### src/rtl/hazard_pkg.sv
// Shared encodings for the RV32IM hazard controller: forward-select codes and divider FSM states.
package hazard_pkg;

  localparam logic [1:0] FWD_NONE = 2'b00;
  localparam logic [1:0] FWD_MEM  = 2'b10;
  localparam logic [1:0] FWD_WB   = 2'b01;

  typedef enum logic [1:0] {
    IDLE = 2'b00,
    BUSY = 2'b01,
    DONE = 2'b10
  } div_state_t;

endpackage

### src/rtl/hazard_if.sv
// Pipeline-side bundle of the hazard controller: register ids and strobes in, forward/stall/flush controls out.
interface hazard_if #(
  parameter int REG_AW = 5,
  parameter int PERF_W = 16
);
  logic              RegWriteM;
  logic [REG_AW-1:0] RD_M;
  logic              RegWriteW;
  logic [REG_AW-1:0] RD_W;
  logic [REG_AW-1:0] Rs1_D;
  logic [REG_AW-1:0] Rs2_D;
  logic [REG_AW-1:0] Rs1_E;
  logic [REG_AW-1:0] Rs2_E;
  logic [REG_AW-1:0] RD_E;
  logic              MemReadE;
  logic              DivStartE;
  logic              PCSrcE;
  logic [1:0]        ForwardAE;
  logic [1:0]        ForwardBE;
  logic              StallF;
  logic              StallD;
  logic              StallE;
  logic              FlushD;
  logic              FlushE;
  logic              FlushM;
  logic              DivBusy;
  logic              DivDone;
  logic [PERF_W-1:0] StallCount;

  modport master (
    output RegWriteM, RD_M, RegWriteW, RD_W, Rs1_D, Rs2_D, Rs1_E, Rs2_E, RD_E,
           MemReadE, DivStartE, PCSrcE,
    input  ForwardAE, ForwardBE, StallF, StallD, StallE, FlushD, FlushE, FlushM,
           DivBusy, DivDone, StallCount
  );

  modport slave (
    input  RegWriteM, RD_M, RegWriteW, RD_W, Rs1_D, Rs2_D, Rs1_E, Rs2_E, RD_E,
           MemReadE, DivStartE, PCSrcE,
    output ForwardAE, ForwardBE, StallF, StallD, StallE, FlushD, FlushE, FlushM,
           DivBusy, DivDone, StallCount
  );
endinterface

### src/rtl/hazard_div_interlock_fsm.sv
// Divider interlock: holds EX for DIV_CYCLES cycles from the start cycle, then pulses DivDone for one cycle.
// DONE ignores DivStartE so the divide still sitting in EX cannot retrigger itself.
module div_interlock_fsm
  import hazard_pkg::*;
#(
  parameter int DIV_CYCLES = 32
) (
  input  logic clk,
  input  logic rst,
  input  logic DivStartE,
  output logic DivBusy,
  output logic DivDone
);

  localparam int CW = (DIV_CYCLES > 2) ? $clog2(DIV_CYCLES) : 1;

  div_state_t    state_q, state_d;
  logic [CW-1:0] cnt_q, cnt_d;

  always_ff @(posedge clk or negedge rst) begin
    if (!rst) begin
      state_q <= IDLE;
      cnt_q   <= '0;
    end else begin
      state_q <= state_d;
      cnt_q   <= cnt_d;
    end
  end

  always_comb begin
    state_d = state_q;
    cnt_d   = cnt_q;
    DivBusy = 1'b0;
    DivDone = 1'b0;
    unique case (state_q)
      IDLE: begin
        if (DivStartE) begin
          DivBusy = 1'b1;
          state_d = BUSY;
          cnt_d   = CW'(DIV_CYCLES - 1);
        end
      end
      BUSY: begin
        DivBusy = 1'b1;
        if (cnt_q == CW'(1)) state_d = DONE;
        else                 cnt_d   = cnt_q - CW'(1);
      end
      DONE: begin
        DivDone = 1'b1;
        state_d = IDLE;
      end
      default: state_d = IDLE;
    endcase
  end

endmodule

### src/rtl/hazard_ctrl.sv
// RV32IM hazard controller: EX forwarding, load-use stall, branch flush, divider interlock, stall counter.
// Divider interlock is built only when HAZARD_DIV_INTERLOCK_EN is defined; otherwise its outputs are tied 0.
module hazard_ctrl
  import hazard_pkg::*;
#(
  parameter int REG_AW     = 5,
  parameter int DIV_CYCLES = 32,
  parameter int PERF_W     = 16
) (
  input  logic     clk,
  input  logic     rst,
  hazard_if.slave  hif
);

  localparam logic [REG_AW-1:0] X0 = '0;

  logic              div_busy, div_done;
  logic              load_use;
  logic [1:0]        fwd_a, fwd_b;
  logic              stall_f, stall_d, stall_e;
  logic              flush_d, flush_e, flush_m;
  logic [PERF_W-1:0] stall_cnt_q, stall_cnt_d;

  function automatic logic [1:0] fwd_sel(
    input logic              wm, input logic [REG_AW-1:0] rdm,
    input logic              ww, input logic [REG_AW-1:0] rdw,
    input logic [REG_AW-1:0] rs
  );
    if (wm && rdm != X0 && rdm == rs)      return FWD_MEM;
    else if (ww && rdw != X0 && rdw == rs) return FWD_WB;
    else                                   return FWD_NONE;
  endfunction

`ifdef HAZARD_DIV_INTERLOCK_EN
  div_interlock_fsm #(
    .DIV_CYCLES (DIV_CYCLES)
  ) u_div (
    .clk       (clk),
    .rst       (rst),
    .DivStartE (hif.DivStartE),
    .DivBusy   (div_busy),
    .DivDone   (div_done)
  );
`else
  localparam int unused_div_cycles = DIV_CYCLES;
  logic unused_div_start;
  assign unused_div_start = hif.DivStartE;
  assign div_busy = 1'b0;
  assign div_done = 1'b0;
`endif

  assign load_use = hif.MemReadE && hif.RD_E != X0 &&
                    (hif.RD_E == hif.Rs1_D || hif.RD_E == hif.Rs2_D);

  // Priority: divider stall > branch flush > load-use; everything reads 0 while in reset.
  always_comb begin
    fwd_a   = FWD_NONE;
    fwd_b   = FWD_NONE;
    stall_f = 1'b0;
    stall_d = 1'b0;
    stall_e = 1'b0;
    flush_d = 1'b0;
    flush_e = 1'b0;
    flush_m = 1'b0;
    if (rst) begin
      fwd_a = fwd_sel(hif.RegWriteM, hif.RD_M, hif.RegWriteW, hif.RD_W, hif.Rs1_E);
      fwd_b = fwd_sel(hif.RegWriteM, hif.RD_M, hif.RegWriteW, hif.RD_W, hif.Rs2_E);
      if (div_busy) begin
        stall_f = 1'b1;
        stall_d = 1'b1;
        stall_e = 1'b1;
        flush_m = 1'b1;
      end else if (hif.PCSrcE) begin
        flush_d = 1'b1;
        flush_e = 1'b1;
      end else if (load_use) begin
        stall_f = 1'b1;
        stall_d = 1'b1;
        flush_e = 1'b1;
      end
    end
  end

  always_comb begin
    stall_cnt_d = stall_cnt_q;
    if (stall_f && stall_cnt_q != {PERF_W{1'b1}}) stall_cnt_d = stall_cnt_q + PERF_W'(1);
  end

  always_ff @(posedge clk or negedge rst) begin
    if (!rst) stall_cnt_q <= '0;
    else      stall_cnt_q <= stall_cnt_d;
  end

  assign hif.ForwardAE  = fwd_a;
  assign hif.ForwardBE  = fwd_b;
  assign hif.StallF     = stall_f;
  assign hif.StallD     = stall_d;
  assign hif.StallE     = stall_e;
  assign hif.FlushD     = flush_d;
  assign hif.FlushE     = flush_e;
  assign hif.FlushM     = flush_m;
  assign hif.DivBusy    = rst & div_busy;
  assign hif.DivDone    = rst & div_done;
  assign hif.StallCount = stall_cnt_q;

endmodule

### src/flat_wrapper.sv
// flat-port wrapper written by rule: the top's interface ports become plain ports
module hazard_ctrl_flat import hazard_pkg::*;
#(
  parameter int REG_AW     = 5,
  parameter int DIV_CYCLES = 32,
  parameter int PERF_W     = 16
)
  (clk, rst, hif_RegWriteM, hif_RD_M, hif_RegWriteW, hif_RD_W, hif_Rs1_D, hif_Rs2_D, hif_Rs1_E, hif_Rs2_E, hif_RD_E, hif_MemReadE, hif_DivStartE, hif_PCSrcE, hif_ForwardAE, hif_ForwardBE, hif_StallF, hif_StallD, hif_StallE, hif_FlushD, hif_FlushE, hif_FlushM, hif_DivBusy, hif_DivDone, hif_StallCount);
  hazard_if #(.REG_AW(REG_AW), .PERF_W(PERF_W)) hif_i ();
  input  logic clk;
  input  logic rst;
  input wire logic [$bits(hif_i.RegWriteM)-1:0] hif_RegWriteM;
  input wire logic [$bits(hif_i.RD_M)-1:0] hif_RD_M;
  input wire logic [$bits(hif_i.RegWriteW)-1:0] hif_RegWriteW;
  input wire logic [$bits(hif_i.RD_W)-1:0] hif_RD_W;
  input wire logic [$bits(hif_i.Rs1_D)-1:0] hif_Rs1_D;
  input wire logic [$bits(hif_i.Rs2_D)-1:0] hif_Rs2_D;
  input wire logic [$bits(hif_i.Rs1_E)-1:0] hif_Rs1_E;
  input wire logic [$bits(hif_i.Rs2_E)-1:0] hif_Rs2_E;
  input wire logic [$bits(hif_i.RD_E)-1:0] hif_RD_E;
  input wire logic [$bits(hif_i.MemReadE)-1:0] hif_MemReadE;
  input wire logic [$bits(hif_i.DivStartE)-1:0] hif_DivStartE;
  input wire logic [$bits(hif_i.PCSrcE)-1:0] hif_PCSrcE;
  output wire logic [$bits(hif_i.ForwardAE)-1:0] hif_ForwardAE;
  output wire logic [$bits(hif_i.ForwardBE)-1:0] hif_ForwardBE;
  output wire logic [$bits(hif_i.StallF)-1:0] hif_StallF;
  output wire logic [$bits(hif_i.StallD)-1:0] hif_StallD;
  output wire logic [$bits(hif_i.StallE)-1:0] hif_StallE;
  output wire logic [$bits(hif_i.FlushD)-1:0] hif_FlushD;
  output wire logic [$bits(hif_i.FlushE)-1:0] hif_FlushE;
  output wire logic [$bits(hif_i.FlushM)-1:0] hif_FlushM;
  output wire logic [$bits(hif_i.DivBusy)-1:0] hif_DivBusy;
  output wire logic [$bits(hif_i.DivDone)-1:0] hif_DivDone;
  output wire logic [$bits(hif_i.StallCount)-1:0] hif_StallCount;
  assign hif_i.RegWriteM = hif_RegWriteM;
  assign hif_i.RD_M = hif_RD_M;
  assign hif_i.RegWriteW = hif_RegWriteW;
  assign hif_i.RD_W = hif_RD_W;
  assign hif_i.Rs1_D = hif_Rs1_D;
  assign hif_i.Rs2_D = hif_Rs2_D;
  assign hif_i.Rs1_E = hif_Rs1_E;
  assign hif_i.Rs2_E = hif_Rs2_E;
  assign hif_i.RD_E = hif_RD_E;
  assign hif_i.MemReadE = hif_MemReadE;
  assign hif_i.DivStartE = hif_DivStartE;
  assign hif_i.PCSrcE = hif_PCSrcE;
  assign hif_ForwardAE = hif_i.ForwardAE;
  assign hif_ForwardBE = hif_i.ForwardBE;
  assign hif_StallF = hif_i.StallF;
  assign hif_StallD = hif_i.StallD;
  assign hif_StallE = hif_i.StallE;
  assign hif_FlushD = hif_i.FlushD;
  assign hif_FlushE = hif_i.FlushE;
  assign hif_FlushM = hif_i.FlushM;
  assign hif_DivBusy = hif_i.DivBusy;
  assign hif_DivDone = hif_i.DivDone;
  assign hif_StallCount = hif_i.StallCount;
  hazard_ctrl #(.REG_AW(REG_AW), .DIV_CYCLES(DIV_CYCLES), .PERF_W(PERF_W)) u_core (.clk(clk), .rst(rst), .hif(hif_i));
endmodule
### config.mk
export PLATFORM = asap7
export DESIGN_NAME = hazard_ctrl_flat
export DESIGN_NICKNAME = d
export VERILOG_FILES = /design/src/rtl/hazard_pkg.sv /design/src/rtl/hazard_if.sv /design/src/rtl/hazard_div_interlock_fsm.sv /design/src/rtl/hazard_ctrl.sv /design/src/flat_wrapper.sv
export SDC_FILE = /design/constraint.sdc
export NUM_CORES = 1
export LEC_CHECK = 0
export BUFFER_PORTS_ARGS = -buffer_cell BUFx3_ASAP7_75t_R
export CAP_MARGIN = 20
export CORE_UTILIZATION = 37
export CORNER = TC
export DETAILED_ROUTE_END_ITERATION = 16
export GPL_TIMING_DRIVEN = 0
export PLACE_DENSITY = 0.71
export SETUP_SLACK_MARGIN = 40.0
export SLEW_MARGIN = 30
export SYNTH_ARGS = -nofsm -noshare
export SYNTH_HDL_FRONTEND = slang
export SYNTH_SLANG_ARGS = --single-unit
export TNS_END_PERCENT = 10
### constraint.sdc
# times in ps, capacitances in fF
create_clock -name clk -period 268 [get_ports clk]
set_clock_uncertainty 20 [all_clocks]
set_input_delay 0 -clock clk [delete_from_list [all_inputs] [get_ports clk]]
set_output_delay 0 -clock clk [all_outputs]
set_load 10 [all_outputs]
==> impl_metrics.sql, run 1 <==
INSERT INTO impl_metrics (metric_group, metric, value, unit) VALUES
('cells_and_area', 'post_route_core_utilization', '56.5', '%'),
('drt', 'average_wire_per_cell_in_the_routed_design', '1.51', 'µm'),
('clock_network', 'clock_path_buffers', '2', ''),
('timing', 'tightest_slew', '70.7', 'ps'),
('timing', 'timing.final.ws_setup', '-22.9', 'ps'),
('timing', 'fin_crit_sh', '109', '%'),
('clock_network', 'clockRootBuffer', 'BUFx2_ASAP7_75t_R', ''),
('yosys', 'ys_top_cells_by_area', 'DFFASRHQNx1_ASAP7_75t_R, XNOR2x2_ASAP7_75t_R, XOR2x2_ASAP7_75t_R', ''),
('place', 'place.detailed.hpwl', '368', 'µm'),
('die', 'die-width', '9.41', 'µm'),
('global_routing', 'first_pass_grt_wire_length', '755', 'µm'),
('clock_network', 'worst_setup_hold_path_clk_slew', '30', 'ps'),
('yosys', 'ys.warnings.count', '1', ''),
('setup_path', 'timing.critical_path.to_type', 'flop', ''),
('die', 'rows', '27', ''),
('global_routing', 'number_of_global_route_vias_before_repair', '1673', ''),
('pwr', 'power_density', '6990', 'nW/µm²'),
('timing', 'hold_viol', '0', ''),
('timing', 'worst_slew_slack_as_a_fraction_of_its_limit', '77.9', '%'),
('drt', 'ant_nets', '0', ''),
('clock_network', 'source_to_sink_clock_delay_at_the_later_pin_of_the_worst_skew_pair', '45', 'ps'),
('yosys', 'synth_top_cell_area_share', '29.9', '%'),
('drt', 'detail_route_m4_wl', '59', 'µm'),
('drt', 'number_of_vias_after_detailed_routing', '1652', ''),
('clock_network', 'cts_sinks', '16', ''),
('setup_path', 'worst-setup-path-type', 'flop to flop', ''),
('timing', 'layout_min_cycle_time', '291', 'ps'),
('yosys', 'sequential_fraction_of_the_synthesis_area', '29.9', '%'),
('die', 'fp.coreArea', '53.5', 'µm²'),
('run_status', 'run_status', 'finished, violations left', ''),
('clock_network', 'cts_made_buffers', '3', ''),
('setup_path', 'crit_arrival', '312', 'ps'),
('die', 'die_height', '9.41', 'µm'),
('yosys', 'synth.ff_latch_count', '16', ''),
('yosys', 'syn_inst', '145', ''),
('cells_and_area', 'antenna_cells_inserted', '0', ''),
('drt', 'route.m3.wl', '204', 'µm'),
('setup_path', 'setup.worst_path.start_class', 'flop', ''),
('setup_path', 'path_max_fanout', '5', ''),
('pwr', 'total_leakage_power', '28.7', 'nW'),
('drt', 'dr.pass1.iters', '3', ''),
('clock_network', 'htree_levels', '1', ''),
('die', 'initial_core_util', '37.9', '%'),
('timing', 'grt_setup_unrepaired', 'true', ''),
('die', 'design.portCount', '70', ''),
('yosys', 'synth.distinct_cells', '26', ''),
('place', 'placement.io_buffers', '64', ''),
('global_routing', 'grt_max_degree', '17', ''),
('pwr', 'vdd_drop_max', '0.00208', 'V'),
('drt', 'route.detailed.drc', '0', ''),
('cells_and_area', 'layout.nets', '288', ''),
('cells_and_area', 'final_cell_mix', 'BUFx3_ASAP7_75t_R, XNOR2x2_ASAP7_75t_R, INVx1_ASAP7_75t_R, DFFASRHQNx1_ASAP7_75t_R, TIEHIx1_ASAP7_75t_R', ''),
('run_status', 'failing_checks', 'negative setup slack', ''),
('place', 'post-place-ws', '-47.8', 'ps'),
('setup_path', 'setup.reg_to_reg.worst_slack', '-23', 'ps'),
('cells_and_area', 'drive_gt1_share', '57.1', '%'),
('drt', 'drt-m2-wl', '157', 'µm'),
('cells_and_area', 'largest_register_ffs', '16', ''),
('timing', 'timing_max_transition_violations_final', '0', ''),
('yosys', 'yosys.area.top_type', 'DFFASRHQNx1_ASAP7_75t_R', ''),
('drt', 'detail_route.iter0.violations', '23', ''),
('setup_path', 'regToRegEndpoint', 'u_core.hif.StallCount[13]$_DFFE_PN0P_', ''),
('timing', 'setup_viol', '15', ''),
('clock_network', 'tritoncts', 'done', ''),
('setup_path', 'rr_startpoint', 'u_core.hif.StallCount[3]$_DFFE_PN0P_', ''),
('setup_path', 'ff2ff_path_depth', '5', ''),
('yosys', 'syn_area', '20.3', 'µm²'),
('min_path', 'worstHoldPathType', 'input port to asynchronous set/reset pin', ''),
('place', 'place.gp.congestion', '0.552', ''),
('drt', 'route.detailed.vias_per_inst', '5.53', ''),
('timing', 'fmax', '3440', 'MHz'),
('cells_and_area', 'layout.cells.most_common', 'BUFx3_ASAP7_75t_R', ''),
('job', 'cap_violations', '0', ''),
('die', 'total_die_area', '88.5', 'µm²'),
('yosys', 'synthesis.area_per_instance', '0.140', 'µm²'),
('pwr', 'fin_total_pwr', '211', 'µW'),
('drt', 'routed_wl', '451', 'µm'),
('setup_path', 'worstPathRequired', '289', 'ps'),
('cells_and_area', 'flow.area_growth_from_synthesis', '49.1', '%'),
('global_routing', 'grt_util_all_layers', '6.62', '%'),
('global_routing', 'overflow', '0', '');
layer usage:
metal / share of wire, % / global-route usage [%] / vias to the layer above
M4: 13 / 3.03 / 36
M7: 0 / 0 / -
M1: - / - / 665
M2: 35 / 13.7 / 831
M3: 45 / 12.5 / 120
M5: 6.7 / 3.26 / 0
M6: 0 / 0 / 0
cell type report:
| type | count | area, µm² |
|---|---|---|
| clock buffers | 4 | 0.394 |
| well taps | 54 | 1.57 |
| tie cells | 20 | 0.875 |
| inverters | 18 | 0.831 |
| fillers | 298 | 23.3 |
| repair buffers | 77 | 7.00 |
| plain buffers | 6 | 0.583 |
| flip-flops and latches | 16 | 6.07 |
| multi-input cells | 104 | 12.9 |
how the worst max path moves through the flow:
stage                                    startpoint                               endpoint  slack, ps  cells past startpoint
5_1_grt        u_core.hif.StallCount[3]$_DFFE_PN0P_  u_core.hif.StallCount[13]$_DFFE_PN0P_        -28                      5
6_report       u_core.hif.StallCount[3]$_DFFE_PN0P_  u_core.hif.StallCount[13]$_DFFE_PN0P_        -23                      5
4_1_cts        u_core.hif.StallCount[3]$_DFFE_PN0P_  u_core.hif.StallCount[13]$_DFFE_PN0P_        -22                      5
2_1_floorplan  u_core.hif.StallCount[0]$_DFFE_PN0P_   u_core.hif.StallCount[9]$_DFFE_PN0P_        -27                      5
3_5_place_dp   u_core.hif.StallCount[0]$_DFFE_PN0P_   u_core.hif.StallCount[9]$_DFFE_PN0P_        -48                      5
3_3_place_gp   u_core.hif.StallCount[0]$_DFFE_PN0P_   u_core.hif.StallCount[9]$_DFFE_PN0P_        -48                      5
Yosys cell counts (all sizes together):
cell type,n
OR5,8
OA21,4
NOR2,5
AO21,1
OR2,5
NAND2,4
NAND3,1
AND2,3
OAI21,3
BUF,6
TIELO,1
TIEHI,1
AOI21,2
XOR2,10
DFFASRHQN,16
INV,18
AND4,5
OR4,8
AND5,3
AND3,4
OR3,7
XNOR2,30
critical path: stages (launching register included):
cell and delay [ps]:
DFFASRHQNx1_ASAP7_75t_R 66, OR5x1_ASAP7_75t_R 59, OR3x2_ASAP7_75t_R 50, NOR2x1_ASAP7_75t_R 17, AND4x1_ASAP7_75t_R 36, XNOR2x2_ASAP7_75t_R 38
power by group:
group	total, mW	internal [mW]	switching (mW)
Combinational	0.105	0.0516	0.0534
Clock	0.0472	0.0240	0.0232
Sequential	0.0592	0.0563	0.00288
repair_timing:
item	4_1_cts	5_1_grt
setup buffers	9	0
resized for setup	6	7
gates cloned	1	0
endpoints found under the setup margin	18	18
pin swaps	22	9
hold endpoints to repair	16	0
hold buffers	4	0
stage by stage:
stage	instance area [µm²]	setup TNS (ps)	instances	hold slack, ps
final	30.3	-209	299	6.51
after global routing	30.3	-297	299	9.92
after CTS	29.9	-192	299	8.23
after detailed placement	28.3	-485	281	-12.6
after global placement	28.3	-490	281	-13.1
after floorplan	21.1	-229	163	-41.2
cell families after synthesis:
family	Yosys count	synth area share, %
AOI/OAI and AO/OA	10	5.39
and+or+nand+nor	53	26.1
xor gates and xnor gates	40	31.8
buffers and inverters	24	6.39
DFF	16	29.9
other	2	0.431
Note: power is estimated with default switching activity, not from simulation.
==> run 2: changes to the inputs <==
- ABC_AREA: default -> 1
- PLACE_DENSITY: 0.71 -> 0.68
==> run 2 against run 1 <==
Net effect: the run still ends with negative setup slack unresolved; die area is 24% higher; count of clock-buffer cells in the layout stayed put; first-iteration DRC count is 48% lower; area after synthesis is 31% higher; via count is 17% higher; routed wire length is 16% higher; sequential share of layout area is 3.9 points lower; fmax is 2.9% higher; core utilization is 3.3 points lower; highest routed layer unchanged.
==> impl_metrics.sql, run 2 <==
INSERT INTO impl_metrics (metric_group, metric, value, unit) VALUES
('run_status', 'run_status', 'finished, violations left', ''),
('run_status', 'failing_checks', 'negative setup slack', ''),
('clock_network', 'cts_sinks', '16', ''),
('drt', 'ant_nets', '0', ''),
('global_routing', 'grt_max_degree', '17', ''),
('yosys', 'synthesis.area_per_instance', '0.131', 'µm²'),
('clock_network', 'source_to_sink_clock_delay_at_the_later_pin_of_the_worst_skew_pair', '45', 'ps'),
('cells_and_area', 'final_cell_mix', 'BUFx3_ASAP7_75t_R, XOR2x2_ASAP7_75t_R, INVx1_ASAP7_75t_R, NOR2x1_ASAP7_75t_R', ''),
('pwr', 'p_clk_share', '16.7', '%'),
('pwr', 'vdd_drop_max', '0.00277', 'V'),
('drt', 'detail_route.iter0.violations', '12', ''),
('pwr', 'total_leakage_power', '34.7', 'nW'),
('drt', 'number_of_vias_after_detailed_routing', '1940', ''),
('setup_path', 'worstPathRequired', '277', 'ps'),
('yosys', 'ys.warnings.count', '1', ''),
('cells_and_area', 'layout.nets', '355', ''),
('global_routing', 'first_pass_grt_wire_length', '900', 'µm'),
('setup_path', 'worst-setup-path-type', 'flop to flop', ''),
('die', 'die-width', '10.5', 'µm'),
('timing', 'grt_setup_unrepaired', 'true', ''),
('place', 'place.gp.congestion', '0.550', ''),
('clock_network', 'tritoncts', 'done', ''),
('drt', 'route.detailed.vias_per_inst', '5.19', ''),
('die', 'design.portCount', '70', ''),
('clock_network', 'cts_made_buffers', '3', ''),
('cells_and_area', 'largest_register_ffs', '16', ''),
('pwr', 'total_switching_power', '122', 'µW'),
('timing', 'fmax', '3540', 'MHz'),
('drt', 'average_wire_per_cell_in_the_routed_design', '1.40', 'µm'),
('job', 'cap_violations', '0', ''),
('timing', 'fin_crit_sh', '105', '%'),
('timing', 'fin_hold_ws', '2.72', 'ps'),
('pwr', 'comb_power_share', '59.3', '%'),
('place', 'place.detailed.hpwl', '436', 'µm'),
('yosys', 'yosys_most_used_dff', 'DFFASRHQNx1_ASAP7_75t_R', ''),
('yosys', 'syn_inst', '202', ''),
('timing', 'hold_viol', '0', ''),
('setup_path', 'crit_arrival', '292', 'ps'),
('timing', 'timing_max_transition_violations_final', '0', ''),
('timing', 'timing.final.ws_setup', '-14.7', 'ps'),
('cells_and_area', 'layout.cells.most_common', 'BUFx3_ASAP7_75t_R', ''),
('setup_path', 'setup.worst_path.start_class', 'flop', ''),
('timing', 'layout_min_cycle_time', '283', 'ps'),
('place', 'placement.io_buffers', '64', ''),
('min_path', 'worstHoldPathType', 'input port to flop', ''),
('clock_network', 'worst_setup_hold_path_clk_slew', '30', 'ps'),
('yosys', 'syn_area', '26.6', 'µm²'),
('cells_and_area', 'flow.area_growth_from_synthesis', '41.4', '%'),
('die', 'die_height', '10.5', 'µm'),
('yosys', 'yosys.cell_count.top_type', 'XOR2x2_ASAP7_75t_R', ''),
('drt', 'route.detailed.drc', '0', ''),
('cells_and_area', 'drive_gt1_share', '56.7', '%'),
('cells_and_area', 'antenna_cells_inserted', '0', ''),
('setup_path', 'setup.reg_to_reg.worst_slack', '-15', 'ps'),
('die', 'rows', '31', ''),
('global_routing', 'grt_util_all_layers', '6.27', '%'),
('yosys', 'synth.distinct_cells', '34', ''),
('drt', 'routed_wl', '525', 'µm'),
('pwr', 'power_report.internal_total', '164', 'µW'),
('drt', 'dr.pass1.iters', '3', ''),
('timing', 'worst_slew_slack_as_a_fraction_of_its_limit', '77.2', '%'),
('global_routing', 'overflow', '0', ''),
('clock_network', 'clockRootBuffer', 'BUFx2_ASAP7_75t_R', ''),
('pwr', 'power.share.switching', '42.6', '%'),
('die', 'total_die_area', '110', 'µm²'),
('yosys', 'synth.ff_latch_count', '16', ''),
('yosys', 'ys_top_cells_by_area', 'DFFASRHQNx1_ASAP7_75t_R, XOR2x2_ASAP7_75t_R, NOR2x1_ASAP7_75t_R', ''),
('pwr', 'power_density', '7610', 'nW/µm²'),
('clock_network', 'htree_levels', '1', ''),
('die', 'fp.coreArea', '70.5', 'µm²'),
('yosys', 'post_synth_arst_share', '100', '%'),
('pwr', 'sequentialPowerShare', '24.1', '%'),
('timing', 'tightest_slew', '72.9', 'ps'),
('setup_path', 'timing.critical_path.to_type', 'flop', ''),
('yosys', 'sequential_fraction_of_the_synthesis_area', '22.8', '%'),
('timing', 'setup_viol', '13', ''),
('setup_path', 'path_max_fanout', '2', ''),
('global_routing', 'number_of_global_route_vias_before_repair', '2083', ''),
('yosys', 'synth_top_cell_area_share', '22.8', '%'),
('place', 'post-place-ws', '-45.0', 'ps'),
('yosys', 'post_synth_most_frequent_cells', 'XOR2x2_ASAP7_75t_R, INVx1_ASAP7_75t_R, NOR2x1_ASAP7_75t_R, DFFASRHQNx1_ASAP7_75t_R, AOI21x1_ASAP7_75t_R', ''),
('die', 'initial_core_util', '37.7', '%'),
('clock_network', 'clock_path_buffers', '2', ''),
('yosys', 'yosys.area.top_type', 'DFFASRHQNx1_ASAP7_75t_R', '');
run 2: kinds of logic (layout without fill, tap and decap cells):
logic type,after synthesis,count (layout),share of synthesized area (%)
compound gates,23,23,9.83
xor+xnor,41,41,25.0
buf+inv,40,132,8.57
flops,16,16,22.8
other cells,2,20,0.329
simple gates,80,80,33.4
run 2: final timing paths:
| path | cells past startpoint | startpoint | to |
|---|---|---|---|
| worst min-delay path | 6 | hif_PCSrcE | u_core.hif.StallCount[3]$_DFFE_PN0P_ |
| worst max register to register | 9 | u_core.hif.StallCount[0]$_DFFE_PN0P_ | u_core.hif.StallCount[10]$_DFFE_PN0P_ |
| worst min register to register | 3 | u_core.hif.StallCount[8]$_DFFE_PN0P_ | u_core.hif.StallCount[8]$_DFFE_PN0P_ |
| max in group asynchronous | 5 | rst | u_core.hif.StallCount[12]$_DFFE_PN0P_ |
| worst max-delay path | 9 | u_core.hif.StallCount[0]$_DFFE_PN0P_ | u_core.hif.StallCount[10]$_DFFE_PN0P_ |
| min in group asynchronous | 5 | rst | u_core.hif.StallCount[8]$_DFFE_PN0P_ |
run 2: power by group through the flow:
| stage | Clock, mW | Sequential, mW | Combinational (mW) |
|---|---|---|---|
| 6_report | 0.0476 | 0.0687 | 0.169 |
| 5_1_grt | 0.0499 | 0.0693 | 0.176 |
| 4_1_cts | 0.0482 | 0.0689 | 0.167 |
| 3_5_place_dp | 0 | 0.0746 | 0.150 |
| 3_3_place_gp | 0 | 0.0742 | 0.149 |
| 2_1_floorplan | 0 | 0.0732 | 0.112 |
run 2: repair_timing:
| action | 4_1_cts | 5_1_grt |
|---|---|---|
| hold buffers | 7 | 0 |
| pin swaps | 23 | 9 |
| endpoints found under the hold margin | 26 | 0 |
| resized for setup | 2 | 4 |
| endpoints found under the setup margin | 18 | 18 |
| setup buffers | 15 | 2 |
run 2: critical path: stages, from the launching register on:
cell	delay, ps
DFFASRHQNx1_ASAP7_75t_R	74
NOR2x2_ASAP7_75t_R	20
NAND2x2_ASAP7_75t_R	18
NOR2x2_ASAP7_75t_R	16
BUFx3_ASAP7_75t_R	22
AND2x2_ASAP7_75t_R	24
NAND2x2_ASAP7_75t_R	14
NOR3x1_ASAP7_75t_R	20
AND2x2_ASAP7_75t_R	28
NOR2x2_ASAP7_75t_R	10
run 2: through the flow:
stage	TNS, ps	cell area [µm²]	util (%)	power (mW)	cells
after CTS	-114	37.2	52.8	0.285	372
after global placement	-451	34.8	49.4	0.223	346
after global routing	-255	37.5	53.2	0.296	374
after detailed placement	-491	34.8	49.4	0.225	346
final	-101	37.5	53.2	0.286	374
after floorplan	-309	27.4	-	0.185	220
run 2: cell type report:
cell class	count	area, µm²
Fill cell	384	33.0
Sequential cell	16	6.07
Clock buffer	4	0.394
Tie cell	20	0.875
Timing Repair Buffer	88	7.77
Buffer	6	0.627
Tap cell	62	1.81
Multi-Input combinational cell	144	18.2
Inverter	34	1.75
run 2: metal layers:
| layer | track usage (%) | routed length [µm] | vias to the layer above |
|---|---|---|---|
| M7 | 0 | 0 | - |
| M6 | 0 | 0 | 0 |
| M5 | 1.84 | 19 | 0 |
| M4 | 3.23 | 61 | 28 |
| M3 | 13.0 | 257 | 106 |
| M2 | 12.5 | 186 | 993 |
| M1 | - | - | 813 |
==> run 3: changes to the inputs <==
- PLACE_DENSITY: 0.68 -> default
==> run 3 against run 2 <==
Net effect: the run still ends with negative setup slack unresolved; register-to-register slack lost 3 ps; flip-flop and latch count is the same; setup slack lost 2.9 ps; critical path depth is the same; clock power shrank 29%; sequential share of layout area grew 0.24 points; critical endpoint is now u_core.hif.StallCount[4]$_DFFE_PN0P_; largest power group unchanged.
==> impl_metrics.sql, run 3 (synthesis gave the netlist of run 2 again) <==
INSERT INTO impl_metrics (metric_group, metric, value, unit) VALUES
('setup_path', 'rr_startpoint', 'u_core.hif.StallCount[1]$_DFFE_PN0P_', ''),
('drt', 'route.detailed.drc', '0', ''),
('setup_path', 'regToRegEndpoint', 'u_core.hif.StallCount[4]$_DFFE_PN0P_', ''),
('timing', 'hold_viol', '0', ''),
('global_routing', 'overflow', '0', ''),
('global_routing', 'first_pass_grt_wire_length', '869', 'µm'),
('drt', 'number_of_vias_after_detailed_routing', '1918', ''),
('clock_network', 'htree_levels', '1', ''),
('global_routing', 'number_of_global_route_vias_before_repair', '1945', ''),
('clock_network', 'tritoncts', 'done', ''),
('die', 'initial_core_util', '37.7', '%'),
('timing', 'fin_crit_sh', '107', '%'),
('timing', 'tightest_slew', '73.5', 'ps'),
('cells_and_area', 'layout.cells.most_common', 'BUFx3_ASAP7_75t_R', ''),
('die', 'fp.coreArea', '70.5', 'µm²'),
('drt', 'top_signal_layer_used', 'M5', ''),
('die', 'die_height', '10.5', 'µm'),
('setup_path', 'end_of_the_critical_path', 'u_core.hif.StallCount[4]$_DFFE_PN0P_', ''),
('drt', 'detail_route_m4_wl', '38', 'µm'),
('setup_path', 'timing.critical_path.to_type', 'flop', ''),
('setup_path', 'path_max_fanout', '5', ''),
('place', 'placement.io_buffers', '64', ''),
('run_status', 'run_status', 'finished, violations left', ''),
('global_routing', 'grt_max_degree', '17', ''),
('timing', 'setup_viol', '14', ''),
('timing', 'fmax', '3500', 'MHz'),
('cells_and_area', 'largest_register_ffs', '16', ''),
('cells_and_area', 'post_route_core_utilization', '52.5', '%'),
('timing', 'tns', '-132', 'ps'),
('pwr', 'power_report.internal_total', '147', 'µW'),
('die', 'design.portCount', '70', ''),
('timing', 'timing_max_transition_violations_final', '0', ''),
('clock_network', 'cts_made_buffers', '3', ''),
('clock_network', 'clockRootBuffer', 'BUFx2_ASAP7_75t_R', ''),
('timing', 'grt_setup_unrepaired', 'true', ''),
('place', 'place.gp.congestion', '0.521', ''),
('die', 'rows', '31', ''),
('pwr', 'p_clk_share', '12.8', '%'),
('setup_path', 'worstPathRequired', '279', 'ps'),
('die', 'die-width', '10.5', 'µm'),
('place', 'place.detailed.hpwl', '430', 'µm'),
('drt', 'average_wire_per_cell_in_the_routed_design', '1.40', 'µm'),
('pwr', 'vdd_drop_max', '0.00257', 'V'),
('job', 'cap_violations', '0', ''),
('drt', 'route.detailed.vias_per_inst', '5.21', ''),
('timing', 'layout_min_cycle_time', '286', 'ps'),
('pwr', 'total_leakage_power', '33.6', 'nW'),
('setup_path', 'worst-setup-path-type', 'flop to flop', ''),
('drt', 'ant_nets', '0', ''),
('clock_network', 'worst_setup_hold_path_clk_slew', '29', 'ps'),
('pwr', 'power.share.switching', '44.7', '%'),
('drt', 'dr.pass1.iters', '2', ''),
('pwr', 'sequentialPowerShare', '26.1', '%'),
('pwr', 'total_switching_power', '119', 'µW'),
('pwr', 'comb_power_share', '61.1', '%'),
('setup_path', 'critPathMaxStageDelay', '76', 'ps'),
('cells_and_area', 'layout.nets', '350', ''),
('drt', 'routed_wl', '514', 'µm'),
('setup_path', 'timing.critical_path.cells', 'NOR2x2, NAND2x2, NOR2x2, NAND2x2, BUFx6f, OAI21x1, INVx1, NAND3x1, XOR2x2', ''),
('cells_and_area', 'final_cell_mix', 'BUFx3_ASAP7_75t_R, XOR2x2_ASAP7_75t_R, INVx1_ASAP7_75t_R, NOR2x1_ASAP7_75t_R', ''),
('cells_and_area', 'flow.area_growth_from_synthesis', '39.3', '%'),
('die', 'total_die_area', '110', 'µm²'),
('cells_and_area', 'drive_gt1_share', '56.5', '%'),
('min_path', 'worstHoldPathType', 'input port to flop', ''),
('setup_path', 'setup.reg_to_reg.worst_slack', '-18', 'ps'),
('drt', 'drt-m2-wl', '195', 'µm'),
('global_routing', 'grt_util_all_layers', '6.03', '%'),
('setup_path', 'ff2ff_path_depth', '9', ''),
('clock_network', 'clock_path_buffers', '2', ''),
('pwr', 'power_density', '7190', 'nW/µm²'),
('clock_network', 'source_to_sink_clock_delay_at_the_later_pin_of_the_worst_skew_pair', '44', 'ps'),
('setup_path', 'crit_arrival', '296', 'ps'),
('run_status', 'failing_checks', 'negative setup slack', ''),
('setup_path', 'setup.worst_path.start_class', 'flop', ''),
('drt', 'route.m3.wl', '245', 'µm'),
('cells_and_area', 'antenna_cells_inserted', '0', ''),
('setup_path', 'crit_path_top_delay_cell', 'DFFASRHQNx1_ASAP7_75t_R', ''),
('clock_network', 'cts_sinks', '16', ''),
('timing', 'timing.final.ws_setup', '-17.6', 'ps'),
('setup_path', 'timing.critical_path.from', 'u_core.hif.StallCount[1]$_DFFE_PN0P_', ''),
('timing', 'worst_slew_slack_as_a_fraction_of_its_limit', '77.0', '%'),
('drt', 'detail_route.iter0.violations', '3', '');
-- run 3: cell type report --
cell class	count	area [µm²]
clock buffers	3	0.219
tie cells	20	0.875
well taps	62	1.81
inverters	34	1.75
flip-flops and latches	16	6.07
fillers	408	33.5
multi-input cells	144	18.4
plain buffers	6	0.627
repair buffers	83	7.29
-- run 3: worst min-delay path by stage --
stage	start	endpoint	slack, ps	cells after the start
final	hif_MemReadE	u_core.hif.StallCount[12]$_DFFE_PN0P_	0.3	7
after global routing	hif_PCSrcE	u_core.hif.StallCount[0]$_DFFE_PN0P_	5	5
after global placement	rst	u_core.hif.StallCount[9]$_DFFE_PN0P_	-13	1
after floorplan	rst	u_core.hif.StallCount[0]$_DFFE_PN0P_	-41	0
after CTS	hif_MemReadE	u_core.hif.StallCount[12]$_DFFE_PN0P_	0.6	7
after detailed placement	rst	u_core.hif.StallCount[10]$_DFFE_PN0P_	-13	1
-- run 3: critical path, delay by kind of cell, from the launching register on --
kind                      cells  cell delay, ps
and+or+nand+nor               5              93
DFF                           1              76
xor gates and xnor gates      1              37
buffers and inverters         2              35
AOI/OAI and AO/OA             1               9
-- run 3: what timing repair did --
action,CTS,global route
setup buffers,9,4
resized for setup,5,1
hold buffers,6,0
pin swaps,15,7
endpoints found under the hold margin,26,0
setup endpoints to repair,18,18
-- run 3: through the flow --
step	area [µm²]	setup slack, ps	hold WS (ps)	total power, mW	std cells
after floorplan	27.4	-31.7	-41.2	0.185	220
after global placement	34.8	-44.5	-13.1	0.224	346
after detailed placement	34.8	-45.2	-12.9	0.224	346
after CTS	36.5	-19.4	0.589	0.266	364
after global routing	37.0	-25.8	4.65	0.276	368
final	37.0	-17.6	0.263	0.266	368
-- run 3: power groups by stage --
stage | registers [mW] | logic (mW) | clock network [mW]
finish | 0.0695 | 0.162 | 0.0340
global route | 0.0701 | 0.169 | 0.0369
CTS | 0.0696 | 0.161 | 0.0350
detailed placement | 0.0743 | 0.150 | 0
global placement | 0.0740 | 0.150 | 0
floorplan | 0.0732 | 0.112 | 0
-- run 3: routing by layer --
metal | vias up | GRT usage [%]
M7 | - | 0
M6 | 0 | 0
M5 | 0 | 2.64
M4 | 41 | 2.35
M3 | 90 | 11.9
M2 | 983 | 12.6
M1 | 804 | -
